## config.mk

```make
export PLATFORM = asap7
export DESIGN_NAME = load_controller
export DESIGN_NICKNAME = d
export VERILOG_FILES = /design/src/rtl/keccak_pkg.sv /design/src/rtl/load_controller.sv
export SDC_FILE = /design/constraint.sdc
export NUM_CORES = 1
export LEC_CHECK = 0
export BUFFER_PORTS_ARGS = -buffer_cell BUFx4_ASAP7_75t_R
export CAP_MARGIN = 25
export CORE_AREA = 1 1 5.1 5.3
export CORNER = TC
export DETAILED_ROUTE_END_ITERATION = 6
export DIE_AREA = 0 0 6.1 6.3
export GPL_ROUTABILITY_DRIVEN = 0
export PLACE_DENSITY = 0.53
export SETUP_SLACK_MARGIN = 2.0
export SLEW_MARGIN = 20
export SYNTH_ARGS = -nofsm -noshare
export SYNTH_HDL_FRONTEND = slang
export SYNTH_SLANG_ARGS = --single-unit
```

## constraint.sdc

```tcl
# times in ps, capacitances in fF
create_clock -name clk -period 195 [get_ports clk]
set_clock_uncertainty 15 [all_clocks]
set_input_delay 9.75 -clock clk [delete_from_list [all_inputs] [get_ports clk]]
set_output_delay 9.75 -clock clk [all_outputs]
set_load 1 [all_outputs]
```

## src/rtl/keccak_pkg.sv

```systemverilog
// keccak_pkg: load controller state encoding, mode vectors and rate block sizes in words.
package keccak_pkg;

    typedef enum logic [1:0] {LC_IDLE, LC_LOAD, LC_PAD, LC_BLOCK} load_ctrl_state_t;

    localparam logic [1:0] MODE_SHAKE128 = 2'd0;
    localparam logic [1:0] MODE_SHAKE256 = 2'd1;

    localparam int RATE_WORDS_SHAKE128 = 21;
    localparam int RATE_WORDS_SHAKE256 = 17;

    function automatic int rate_words(input logic [1:0] mode);
        return (mode == MODE_SHAKE256) ? RATE_WORDS_SHAKE256 : RATE_WORDS_SHAKE128;
    endfunction

endpackage

```

## src/rtl/load_controller.sv

```systemverilog
// load_controller: header/data intake FSM driving load datapath strobes and block handoff.
// Define LOAD_CTRL_STATS_EN to add the blocks_absorbed statistics counter port.
module load_controller
    import keccak_pkg::*;
#(
    parameter int BLK_CNT_W = 16
) (
    input  logic clk,
    input  logic rst,
    input  logic valid_in,
    output logic ready_in,
    input  logic first_incomplete_input_word,
    input  logic input_size_reached,
    input  logic input_buffer_full,
    input  logic last_input_block,
    output logic load_enable,
    output logic control_regs_enable,
    output logic padding_enable,
    output logic padding_reset,
    output logic input_counter_en,
    output logic input_counter_load,
    output logic block_valid,
    input  logic block_ready,
    output logic block_last,
    output logic busy
`ifdef LOAD_CTRL_STATS_EN
    ,
    output logic [BLK_CNT_W-1:0] blocks_absorbed
`endif
);

    load_ctrl_state_t state, next_state;
    logic data_hs;

    always_ff @(posedge clk)
        if (rst) state <= LC_IDLE;
        else     state <= next_state;

    assign data_hs = valid_in & ~input_buffer_full & ~input_size_reached;

    always_comb begin
        next_state          = state;
        ready_in            = 1'b0;
        load_enable         = 1'b0;
        control_regs_enable = 1'b0;
        padding_enable      = 1'b0;
        padding_reset       = 1'b0;
        input_counter_en    = 1'b0;
        input_counter_load  = 1'b0;
        block_valid         = 1'b0;
        block_last          = 1'b0;
        busy                = state != LC_IDLE;
        case (state)
            LC_IDLE: begin
                ready_in            = 1'b1;
                control_regs_enable = valid_in;
                padding_reset       = valid_in;
                input_counter_load  = valid_in;
                next_state          = valid_in ? LC_LOAD : LC_IDLE;
            end
            LC_LOAD: begin
                ready_in         = ~input_buffer_full & ~input_size_reached;
                load_enable      = data_hs;
                input_counter_en = data_hs;
                padding_enable   = data_hs & first_incomplete_input_word;
                next_state       = input_buffer_full ? LC_BLOCK : input_size_reached ? LC_PAD : LC_LOAD;
            end
            // Padding words fill the remainder of the block; the full cycle issues no load.
            LC_PAD: begin
                padding_enable   = ~input_buffer_full;
                load_enable      = ~input_buffer_full;
                input_counter_en = ~input_buffer_full;
                next_state       = input_buffer_full ? LC_BLOCK : LC_PAD;
            end
            default: begin
                block_valid        = 1'b1;
                block_last         = last_input_block;
                input_counter_load = block_ready;
                if (block_ready)
                    next_state = last_input_block ? LC_IDLE : input_size_reached ? LC_PAD : LC_LOAD;
            end
        endcase
    end

`ifdef LOAD_CTRL_STATS_EN
    always_ff @(posedge clk)
        if (rst || (state == LC_IDLE && valid_in)) blocks_absorbed <= '0;
        else if (block_valid && block_ready)     blocks_absorbed <= blocks_absorbed + 1'b1;
`endif

endmodule

```

Word level (Yosys, flattened, before mapping)

Index checks and enable logic that the tools add are counted.

Register bits after elaboration: 2
Bits of input ports: 8
Output and inout bits: 10
Word-level logic and storage cells: 28

Equality and inequality tests: 2
Multiplexer cells: 14
Bitwise gates (word level): 6
Reduce and logical (&&, ||, !) cells: 5

Operators with widths:

| kind                 | count |
|---|---|
| $mux W2              | 4 |
| $pmux W1 S2          | 4 |
| $pmux W2 S3          | 1 |
| $mux W1              | 5 |
| $and A1 B1 Y1        | 4 |
| $reduce_bool A4 Y1   | 1 |
| $reduce_or A3 Y1     | 1 |
| $eq A2 B1 Y1 const B | 1 |
| $eq A2 B2 Y1 const B | 1 |
| $logic_not A2 Y1     | 1 |
| $not A1 Y1           | 2 |
| $reduce_bool A2 Y1   | 1 |
| $reduce_or A2 Y1     | 1 |

Depth between registers and ports, before layout

Gate-level depths: netlist of run 1.

Depth after elaboration: 5
Depth in mapped cells: 6
Mapped depth without buffers: 4

Worst setup path after synthesis of run 1

Ideal clock, no wire load.

Path kind: reg2reg
Start: reg state[0]
End: reg state[0]
Library setup time: 6.3 ps
Arrival: 183.8 ps
Data required time: 173.7 ps
Path slack: -10.1 ps
Stages on the path, launching flop included: 5
Path buffers: 0
Period minus slack after synthesis: 205.1 ps
Path through: DFFHQNx1 -> INVx1 -> NAND2x1 -> OA211x2 -> OR3x1

Longest elaborated chain between the ends: 2
Elaborated cells on any way between the ends: 5
Those cells by class: 2 x eq/ne; 1 x mux; 2 x reduce/logical

RTL lines:

| item                                                     | RTL line              | RTL |
|---|---|---|
| start: declaration                                       | load_controller.sv:32 | `load_ctrl_state_t state, next_state;` |
| start signal: assignment                                 | load_controller.sv:37 | `else state <= next_state;` |
| $eq A2 B2 Y1, or another cell as far along               | load_controller.sv:53 | `case (state)` |
| $pmux W2 S3 / $reduce_bool A4 Y1 (equally long branches) | n/a                   |  |

Several ways; a longest one is shown, not always the timed one.
A chain may end at the register's enable or synchronous reset.

Final worst setup path of run 1

Start: reg state[1]
End: out padding_enable

Longest elaborated chain between the ends: 2
Elaborated cells on any way between the ends: 3
Those cells by class: 2 x eq/ne; 1 x mux

RTL lines:

| item                                                | RTL line              | RTL |
|---|---|---|
| $eq A2 B2 Y1 / $eq A2 B1 Y1 (equally long branches) | load_controller.sv:53 |  |
| $pmux W1 S2 (*)                                     | load_controller.sv:53 |  |
| end: declaration                                    | load_controller.sv:18 | `output logic padding_enable,` |

Mark *: on every way between the ends. The rest lies on a longest branch, timed or not.

==> results.md, run 1 <==
- The flow ran to the end, but the final reports show violations.
- The checks that failed: negative setup slack.
- The initial core utilization is between 20% and 30%.
- The count of mapped cells out of synthesis is 36.
- The mapped netlist covers approximately 3.5 um2.
- The biggest fanout along the worst timing path is 4.
- The floorplan step set the die height to 6.30 um.
- The first global-routing pass estimated around 150 um of wire.
- The HPWL after detailed placement is around 80 um.
- The M2 usage is around 6.5%.
- The static leakage is 7.05 nW.
- The latest clock arrival within the worst-skew pair is between 30 and 40 ps.
- The buffer type at the clock tree root is BUFx2_ASAP7_75t_R.
- The top cell types in the final layout, fill and taps aside, are BUFx4_ASAP7_75t_R (11), BUFx3_ASAP7_75t_R (7), BUFx2_ASAP7_75t_R (5), BUFx4f_ASAP7_75t_R (5).
- The all-layer global routing usage is 3.21%.
- The share of the clock period used by the worst path after layout is 117%.
- The detailed-routing wirelength on M2 is 35 um.
- The max-slew violation count is 0.
- The total number of yosys warnings is 1.
- The count of input and output buffers is 17.
- The area growth from synthesis to final layout is 98.8%.
- At the worst endpoint, the arrival time is between 200 and 250 ps.
- STA classifies the critical path startpoint as a flop.
- The CTS tree is done.
- The sum of routed wire length over all layers is 92 um.
- The commonest non-fill, non-tap cell in the layout is BUFx4_ASAP7_75t_R.
- The clock transition at the register clock pins on the worst setup and hold paths after CTS is 10 ps.
- In the global route stage, M3 resource usage came out at roughly 5.5%.
- Measured along the x axis, the die boundary spans 6.10 um.
- The number of antenna diodes in the final layout is 0.
- Dividing the detail-routed via count by the number of cells gives slightly above 4.
- The area of the core is roughly 16 um2.
- The register with the most flip-flops in the layout has 2 of them.
- The maximum buffer depth of the clock tree is 2.
- The routed wire length on M4 is 16 um.
- IR analysis of the VDD net gives a maximum drop of 0.00298 V.
- The synthesized area per cell is 0.0980 um2.
- The DRC violations left is 0.
- The number of rows created at floorplan is 15.
- The critical path is of the reg -> out type.
- The clock sink count is 2.
- The detail route stage leaves a number of antenna-violating nets equal to 0.
- Entering global routing, the biggest net connects 8 pins.
- STA classifies the critical path endpoint as a primary output.
- Setup slack on the critical path of the routed design comes to -32.3 ps.
- The number of global-route vias before repair came to 377.
- The area enclosed by the die boundary is 38.4 um2.
- The post-layout net count is 71.
- The total global routing overflow is 0.
- Ranked by flip-flop count, first place goes to state.
- The M3 wire length is 35 um.
- At the end of the flow the core is filled with cells to 42.8%.
- Summing over every cut layer, the via total after detailed routing is roughly 380.
- The routing layer with the top usage in global route is M2.
- The I/O pin count is 18.
- The length of the first detailed-routing pass in iterations is 4.
- The global routing usage on M4 is 1.95%.
- The tool flagged a number of max-cap violations equal to 0.
- After routing, the total negative slack on setup checks comes to -171 ps.
- The worst pin sits at a relative slew slack of 88.7%.
- The starting DRC count in detailed routing is 4.
- The mean routed wirelength per cell is 1.00 um.
- For this run, the top clock speed supported by timing is 4.40 GHz.
- Setup repair after global routing could not meet its margin everywhere.
- The post-synth net total is 44.
- The number of H-tree levels is 1.
- The endpoint required time on the critical path is 170 ps.
- The synthesized design contains 2 register bits.
- The final-report hold violation count is 0.
- Summing the sequential cell areas from Yosys gives between 15 and 20% of the chip area.
- The final critical path time including I/O delays and setup is ~230 ps.
- Cells with a size suffix above 1 make up slightly below 70% of the layout.
- For the pin with the worst max-slew slack, the measured transition is 36.1 ps.
- The final count of negative-setup-slack endpoints is 10.
- The power per cell area is 17400 nW/um2.
- The number of library cell types mapped by synthesis is 18.
- The number of buffers created by CTS is 3.
- The class of the tightest hold or removal check is in -> reg.
- The largest registers in the layout are state (2).
-- final timing paths --
kind | startpoint | to | slack [ps] | cells after the start
worst min register to register | state[0] | state[0] | 95 | 3
worst max register to register | state[1] | state[1] | -6 | 5
worst min-delay path | rst | state[1] | 7 | 4
worst max-delay path | state[1] | padding_enable | -32 | 5
-- cell type report --
| cell class | instances | area, um2 |
|---|---|---|
| clock buffers | 4 | 0.292 |
| multi-input cells | 24 | 2.33 |
| well taps | 30 | 0.875 |
| fillers | 100 | 9.39 |
| inverters | 7 | 0.365 |
| flip-flops and latches | 2 | 0.612 |
| repair buffers | 25 | 2.54 |
-- kinds of logic after synthesis --
kind of cell           share of synthesized area, %
AO/OA/AOI/OAI                                  19.0
buffers and inverters                          17.4
flip-flops                                     16.5
AND/OR/NAND/NOR                                47.1
-- per-stage QoR --
stage	setup WS, ps	cell area [um2]	total power, mW	hold WS [ps]	instances
after CTS	-38.3	6.84	0.119	5.93	90
after detailed placement	-10.3	6.34	0.0858	29.6	85
after floorplan	-0.996	3.60	0.0573	4.05	36
after global routing	-39.9	7.01	0.126	6.44	92
after global placement	-8.17	6.34	0.0861	30.2	85
final	-32.3	7.01	0.122	6.84	92
-- report_power, final --
group	switching, mW	leakage, nW	internal (mW)
combinational	0.0270	6.22	0.0448
sequential	0.00407	0.559	0.0175
clock	0.00794	0.273	0.0203
total	0.0390	7.05	0.0827
-- repair_timing --
item                       in CTS  in global routing
hold buffers                    1                  0
setup endpoints to repair      12                 10
hold endpoints to repair        1                  0
resized for setup               8                  0
pin swaps                       6                  0
setup buffers                   1                  2
-- critical path: stages (launching register included) --
cell and delay, ps:
DFFHQNx2_ASAP7_75t_R 65, INVx3_ASAP7_75t_R 10, OR4x1_ASAP7_75t_R 35, OA22x2_ASAP7_75t_R 28
NOR2x1_ASAP7_75t_R 11, BUFx4f_ASAP7_75t_R 18
-- synthesized netlist by cell type --
cell type             instances  area (um2)
OA21x2_ASAP7_75t_R            2       0.204
OR2x2_ASAP7_75t_R             1      0.0875
DFFHQNx1_ASAP7_75t_R          2       0.583
AND4x1_ASAP7_75t_R            1       0.102
OR4x1_ASAP7_75t_R             1       0.102
INVx1_ASAP7_75t_R             6       0.262
OA211x2_ASAP7_75t_R           2       0.233
NAND2x1_ASAP7_75t_R           3       0.262
OA22x2_ASAP7_75t_R            1       0.146
OR3x1_ASAP7_75t_R             2       0.175
NOR2x2_ASAP7_75t_R            1       0.146
AND2x2_ASAP7_75t_R            2       0.175
NOR2x1_ASAP7_75t_R            4       0.350
AND3x1_ASAP7_75t_R            3       0.262
INVx2_ASAP7_75t_R             1      0.0583
BUFx6f_ASAP7_75t_R            1       0.146
BUFx2_ASAP7_75t_R             2       0.146
AO21x1_ASAP7_75t_R            1      0.0875
-- per-layer routing --
layer	up-vias	share of wire (%)
M7	-	0
M6	0	0
M5	0	5.4
M4	6	17
M3	23	38
M2	182	38
M1	167	-
(Power assumes the default switching activity.)
==> run 2: changes to the inputs <==
--- a/config.mk
+++ b/config.mk
@@ -5,6 +5,7 @@
 export SDC_FILE = /design/constraint.sdc
 export NUM_CORES = 1
 export LEC_CHECK = 0
+export ABC_CLOCK_PERIOD_IN_PS = 195
 export BUFFER_PORTS_ARGS = -buffer_cell BUFx4_ASAP7_75t_R
 export CAP_MARGIN = 25
 export CORE_AREA = 1 1 5.1 5.3
@@ -12,7 +13,6 @@
 export DETAILED_ROUTE_END_ITERATION = 6
 export DIE_AREA = 0 0 6.1 6.3
 export GPL_ROUTABILITY_DRIVEN = 0
-export PLACE_DENSITY = 0.53
 export SETUP_SLACK_MARGIN = 2.0
 export SLEW_MARGIN = 20
 export SYNTH_ARGS = -nofsm -noshare
==> run 2 against run 1 <==
- register-to-register slack worse by 3 ps
- non-clock buffer count is 2 lower
- critical path type unchanged
- sequential power hardly changed
- setup slack worse by 1.3 ps
- the run still ends with negative setup slack unresolved
- hold slack worse by 2.0 ps
- largest power group unchanged
- wire length is 1.1% lower
- sequential share of layout area is 0.20 points higher
- critical path depth stayed put
- power is 4.4% lower
==> results.md, run 2 (synthesized netlist as in run 1, its figures left out) <==
- The die width is 6.10 um (unchanged).
- The peak clock frequency supported by timing came to 4.38 GHz (-0.55%).
- The finished layout cell area is 6.85 um2 (-2.3%).
- The placed wire-length estimate after detailed placement is 73.6 um (-7.7%).
- The number of vias per cell after detailed routing is 4.28 (+4.1%).
- The number of violations of the max-capacitance limit came to 0 (unchanged).
- Among all stages on the critical path, the largest delay is contributed by DFFHQNx2_ASAP7_75t_R.
- The global-route wire length before repair is 162 um (+5.2%).
- The share of the clock period used by the worst path after layout was 117% (+0.64 points).
- On the critical path the largest part of the delay comes from flip-flops.
- The commonest non-fill, non-tap cell in the layout is BUFx4_ASAP7_75t_R.
- The final sum of negative setup slack is -191 ps (-20.6 ps).
- The clock sink count is 2 (unchanged).
- The largest register by flop count is state.
- The final critical path time including I/O delays and setup is 229 ps (+1.25 ps).
- The library cells used most frequently in the layout, excluding fill and tap cells, are BUFx4_ASAP7_75t_R (14), BUFx2_ASAP7_75t_R (5), BUFx3_ASAP7_75t_R (5).
- The remaining antenna violation count after routing is 0 (unchanged).
- The sum of routed wire length over all layers is 91 um (-1.1%).
- The worst setup path category is reg -> out.
- The area growth from synthesis to final layout is 94.2%.
- Traced cell by cell, the critical path runs through INVx3 -> OR4x1 -> OA22x2 -> NOR2x1 -> BUFx4f.
- The number of buffer and inverter instances along the worst setup path is 2 (unchanged).
- The final count of negative-setup-slack endpoints is 10 (unchanged).
- The tree is rooted in a BUFx2_ASAP7_75t_R.
- The maximum number of pins on one net before global-route repair came to 8 (unchanged).
- The mean routed wirelength per cell is 1.01 um (+1.1%).
- The final-report hold violation count was 0 (unchanged).
- The area enclosed by the die boundary was 38.4 um2 (unchanged).
- The clock transition at the register clock pins on the worst setup and hold paths after CTS is 10 ps (about the same).
- The number of inserted diodes was 0 (unchanged).
- The count of fill cells added during filler insertion is 97 (-3.0%).
- The area of the core is 16.4 um2 (unchanged).
- The number of H-tree levels was 1 (unchanged).
- The peak supply drop is 0.00350 V (+18%).
- The number of global-route vias before repair is 428 (+14%).
- The post-layout net count came to 69 (-2.8%).
- The sort of element at the start of the critical path is a flop.
- The post-layout total power is 0.116 mW (-4.4%).
- The overall via count from detail_route is 385 (+1.9%).
- The share of layout cells above drive strength 1 is 70.0% (+0.65 points).
- TritonCTS built the clock tree.
- The flow ran to the end, but the final reports show violations.
- The max-slew violation count came to 0 (unchanged).
- The normalized max-slew margin was 88.6% (-0.12 points).
- The flip-flop count of the largest register after layout is 2 (unchanged).
- The static leakage is 6.86 nW (-2.8%).
- The overall die height is 6.30 um (unchanged).
- The class of the tightest hold or removal check is in -> reg.
- The delay of the slowest cell on the worst path came to 65 ps (about the same).
- The biggest fanout along the worst timing path is 4 (unchanged).
- Setup repair after global routing could not meet its margin everywhere.
- The endpoint required time on the critical path was 170 ps (about the same).
- The number of rows created at floorplan is 15 (unchanged).
- The starting DRC count in detailed routing came to 4 (unchanged).
- The initial core utilization is 21.5% (unchanged).
- The I/O pin count is 18 (unchanged).
- The largest registers in the layout are state (2).
- The transition time at the pin with the least slew margin came to 36.4 ps (+0.383 ps).
- The data arrival time of the worst path is 204 ps (about the same).
- The total global routing overflow is 0 (unchanged).
- The minimum setup slack in the final design was -33.6 ps (-1.25 ps).
- The number of buffers created by CTS is 3 (unchanged).
- The DRC violations left is 0 (unchanged).
- The all-layer global routing usage is 3.36% (+0.15 points).
- The power per cell area is 17000 nW/um2 (-2.2%).
- The count of input and output buffers is 17 (unchanged).
- The maximum buffer depth of the clock tree came to 2 (unchanged).
- The checks that failed: negative setup slack.
- The critical path endpoint category is a primary output.
- The length of the first detailed-routing pass in iterations is 2 (-2).
- The latest clock arrival within the worst-skew pair is 34 ps (about the same).
- The placed instance area is 6.17 um2 (-2.8%).
- The placement-stage worst setup slack is -12.6 ps (-2.32 ps).
[run 2: cell count changes in the layout (fill, tap and decap cells not counted)]
| cell | delta |
|---|---|
| NOR2x2_ASAP7_75t_R | +1 |
| BUFx4f_ASAP7_75t_R | -3 |
| NOR2x1_ASAP7_75t_R | -1 |
| BUFx3_ASAP7_75t_R | -2 |
| BUFx4_ASAP7_75t_R | +3 |
[run 2: routing by layer]
layer  GRT usage (%)  wire length (um)  up-vias
M1                 -                 -      163
M2              6.23                34      179
M3              5.78                36       31
M4              2.64                15       12
M5              2.18                 5        0
M6                 0                 0        0
M7                 0                 0        -
[run 2: area by class of cell]
class                           instances  area (um2)  area share [%]
Multi-Input combinational cell         24        2.39            34.9
Clock buffer                            4       0.292            4.26
Timing Repair Buffer                   23        2.32            33.8
Inverter                                7       0.365            5.32
Tap cell                               30       0.875            12.8
Sequential cell                         2       0.612            8.94
[run 2: worst reg2reg max path, delay by kind of cell, from the launching register on]
family	cells	stage delay, ps
AO/OA/AOI/OAI	1	35
buffers and inverters	2	37
flip-flops	1	65
AND/OR/NAND/NOR	2	42
[run 2: where the power goes]
group          total (mW)  internal, mW  switching, mW  leakage (nW)
clock              0.0289        0.0204        0.00857         0.273
sequential         0.0217        0.0175        0.00417         0.559
combinational      0.0657        0.0399         0.0258          6.03
[run 2: worst paths after layout]
check	depth (start not counted)	slack [ps]	to	from
setup / recovery	5	-34	padding_enable	state[1]
hold reg to reg	3	96	state[0]	state[0]
setup reg to reg	5	-9	state[1]	state[0]
hold / removal	4	5	state[1]	rst
[run 2: timing repair]
item	4_1_cts	5_1_grt
setup endpoints to repair	12	12
cloned	0	0
hold endpoints to repair	1	0
pin swaps	4	1
setup buffers	2	0
gates resized for setup	4	2
hold buffers	1	0
[run 2: stage by stage]
stage	std cells	util (%)	hold slack, ps
6_report	90	41.8	4.86
2_1_floorplan	36	-	4.05
3_3_place_gp	83	37.6	29.6
4_1_cts	90	41.2	4.66
3_5_place_dp	83	37.6	29.1
5_1_grt	90	41.8	4.28
==> run 3: changes to the inputs <==
--- a/config.mk
+++ b/config.mk
@@ -5,7 +5,7 @@
 export SDC_FILE = /design/constraint.sdc
 export NUM_CORES = 1
 export LEC_CHECK = 0
-export ABC_CLOCK_PERIOD_IN_PS = 195
+export ABC_CLOCK_PERIOD_IN_PS = 220
 export BUFFER_PORTS_ARGS = -buffer_cell BUFx4_ASAP7_75t_R
 export CAP_MARGIN = 25
 export CORE_AREA = 1 1 5.1 5.3
==> constraint.sdc (replaced) <==
# times in ps, capacitances in fF
create_clock -name clk -period 220 [get_ports clk]
set_clock_uncertainty 15 [all_clocks]
set_input_delay 11 -clock clk [delete_from_list [all_inputs] [get_ports clk]]
set_output_delay 11 -clock clk [all_outputs]
set_load 1 [all_outputs]
==> run 3 against run 2 <==
- count of clock-buffer cells in the layout is 1 lower
- non-clock buffer count increased by 7
- combinational power rose by 14%
- sequential power decreased by 15%
- sequential share of layout area down 0.96 points
- critical path type unchanged
- the run still ends with negative setup slack unresolved
- highest routed layer unchanged
- die area stayed put
==> results.md, run 3 (synthesized netlist as in run 1, its figures left out) <==
- The flow ran to the end, but the final reports show violations.
- The checks that failed: negative setup slack.
- The maximum number of pins on one net before global-route repair is 8 (unchanged).
- The clock transition at the register clock pins on the worst setup and hold paths after CTS is 8 ps (-2 ps).
- The endpoint required time on the critical path came to 194 ps (+24 ps).
- The sort of element at the start of the critical path is a flop.
- The number of rows created at floorplan is 15 (unchanged).
- For hold timing, the worst endpoint is state[1].
- The final cell count without fillers is 96 (+6.7%).
- The number of buffer and inverter instances along the worst setup path is 1 (-1).
- The static leakage came to 7.74 nW (+13%).
- TritonCTS built the clock tree.
- In the layout the commonest cells are BUFx4_ASAP7_75t_R (12), BUFx3_ASAP7_75t_R (11), INVx1_ASAP7_75t_R (5), BUFx4f_ASAP7_75t_R (5).
- The total global routing overflow was 0 (unchanged).
- The instance count along the most critical hold path was 4 (unchanged).
- The final-report hold violation count is 0 (unchanged).
- The biggest fanout along the worst timing path was 6 (+2).
- The minimum setup slack in the final design came to -11.3 ps (+22.2 ps).
- Walking the worst path, the cells encountered are OR4x1 -> OA22x2 -> NOR2x1 -> BUFx4f.
- The count of input and output buffers is 17 (unchanged).
- The global-route wire length before repair is 141 um (-13%).
- The overall die height was 6.30 um (unchanged).
- The final critical path takes up 105% of the cycle.
- Compared with the post-synthesis result, the final layout area differs by 112%.
- The count of cells along the worst register-to-register path is 6 (+1).
- The maximum buffer depth of the clock tree is 2 (unchanged).
- The die width is 6.10 um (unchanged).
- The number of global-route vias before repair is 350 (-18%).
- The launch instance of the worst register-to-register path is state[0].
- The area enclosed by the die boundary is 38.4 um2 (unchanged).
- The final count of negative-setup-slack endpoints is 4 (-6).
- The share of layout cells above drive strength 1 is 69.7% (-0.30 points).
- Static timing analysis puts the maximum clock frequency at 4.32 GHz.
- The final critical path time including I/O delays and setup is between 200 and 250 ps.
- In the final layout, the registers with the most flip-flops are state (2).
- The post-layout net count is 76 (+10%).
- The class of the tightest hold or removal check is in -> reg.
- The clock sink count is 2 (unchanged).
- The kind of cell with the highest combined delay along the critical path is flip-flops.
- The number of violations of the max-capacitance limit is 0 (unchanged).
- The sum of routed wire length over all layers came to 104 um (+14%).
- The area of the core is 16.4 um2 (unchanged).
- The all-layer global routing usage is 3.04% (-0.33 points).
- The number of vias per cell after detailed routing is 4.31 (+0.81%).
- The delay of the slowest cell on the worst path is 69 ps (+3 ps).
- The number of H-tree levels is 1 (unchanged).
- The initial core utilization is 21.5% (unchanged).
- The data arrival time of the worst path is 205 ps (+2 ps).
- The starting DRC count in detailed routing is 0 (-4).
- The origin of the worst min-delay path is rst.
- The max-slew violation count is 0 (unchanged).
- The post-layout total power is 0.113 mW (-2.7%).
- Ranked by flip-flop count, first place goes to state.
- The transition time at the pin with the least slew margin is 37.9 ps (+1.43 ps).
- The mean routed wirelength per cell is 1.08 um (+7.1%).
- The peak supply drop came to 0.00307 V (-12%).
- The flip-flop count of the largest register after layout is 2 (unchanged).
- The worst setup path category is reg -> out.
- The number of buffers created by CTS is 3 (unchanged).
- The worst-case hold slack is 8.65 ps (+3.79 ps).
- The length of the first detailed-routing pass in iterations was 1 (-1).
- The placed wire-length estimate after detailed placement came to 72.7 um (-1.2%).
- Tracing the worst setup path back leads to its startpoint at state[0].
- The normalized max-slew margin came to 88.2% (-0.45 points).
- In this run the critical register-to-register path is captured at state[0].
- The power per cell area came to 15100 nW/um2 (-11%).
- The final sum of negative setup slack was -40.0 ps (+151 ps).
- The DRC violations left is 0 (unchanged).
- The share of the core filled with cells was 45.7% (+3.9 points).
- The master of the slowest instance on the critical path is DFFHQNx2_ASAP7_75t_R.
- The I/O pin count was 18 (unchanged).
- The slack of the worst reg-to-reg path is 2 ps (+11 ps).
- The overall via count from detail_route is 414 (+7.5%).
- The latest clock arrival within the worst-skew pair was 33 ps (about the same).
- The root buffer cell chosen for the clock tree is BUFx2_ASAP7_75t_R.
- Leaving out fill and tap cells, the most frequent cell in the layout is BUFx4_ASAP7_75t_R.
- Setup repair after global routing could not meet its margin everywhere.
- The number of cells after detailed placement is 83 (unchanged).
- The critical path endpoint category is a primary output.
- The remaining antenna violation count after routing was 0 (unchanged).
- The number of inserted diodes came to 0 (unchanged).
==> run 3: cell type report <==
| class | count | area, um2 |
|---|---|---|
| clock buffer | 3 | 0.219 |
| fill | 94 | 8.91 |
| inverter | 7 | 0.365 |
| multi-input combinational | 24 | 2.45 |
| sequential | 2 | 0.598 |
| tap | 30 | 0.875 |
| timing repair buffer | 30 | 2.99 |
==> run 3: metal layers <==
metal  routed length (um)  track usage, %
M4                     13            2.18
M6                      0               0
M7                      0               0
M5                      4            2.07
M3                     48            4.80
M2                     37            6.22
==> run 3: tightest hold or removal path, cell delays in order <==
cell               delay [ps]
BUFx2_ASAP7_75t_R          13
BUFx4_ASAP7_75t_R          22
OR3x1_ASAP7_75t_R          16
INVx2_ASAP7_75t_R           6
==> run 3: report_power, final <==
part	switching, mW	leakage [nW]	internal [mW]
registers	0.00313	0.506	0.0153
clock network	0.00638	0.205	0.0136
logic	0.0273	7.03	0.0475
==> run 3: how the worst max path moves through the flow <==
stage | endpoint | slack, ps | cells after the start
floorplan | state[0] | 15 | 4
detailed placement | state[0] | 6 | 4
finish | padding_enable | -11 | 4
CTS | padding_enable | -21 | 4
global route | padding_enable | -18 | 4
global placement | input_counter_load | 8 | 4
==> run 3: through the flow <==
step / area, um2 / setup slack (ps)
3_5_place_dp: 6.11 / 5.74
6_report: 7.49 / -11.3
5_1_grt: 7.49 / -18.0
4_1_cts: 6.47 / -21.1
3_3_place_gp: 6.11 / 8.02
2_1_floorplan: 3.53 / 14.9
==> run 3: repair_timing <==
action / in CTS / in global routing
resized for setup: 5 / 6
setup buffers: 0 / 9
pin swaps: 2 / 2
hold endpoints to repair: 1 / 0
endpoints found under the setup margin: 4 / 4
hold buffers: 1 / 0
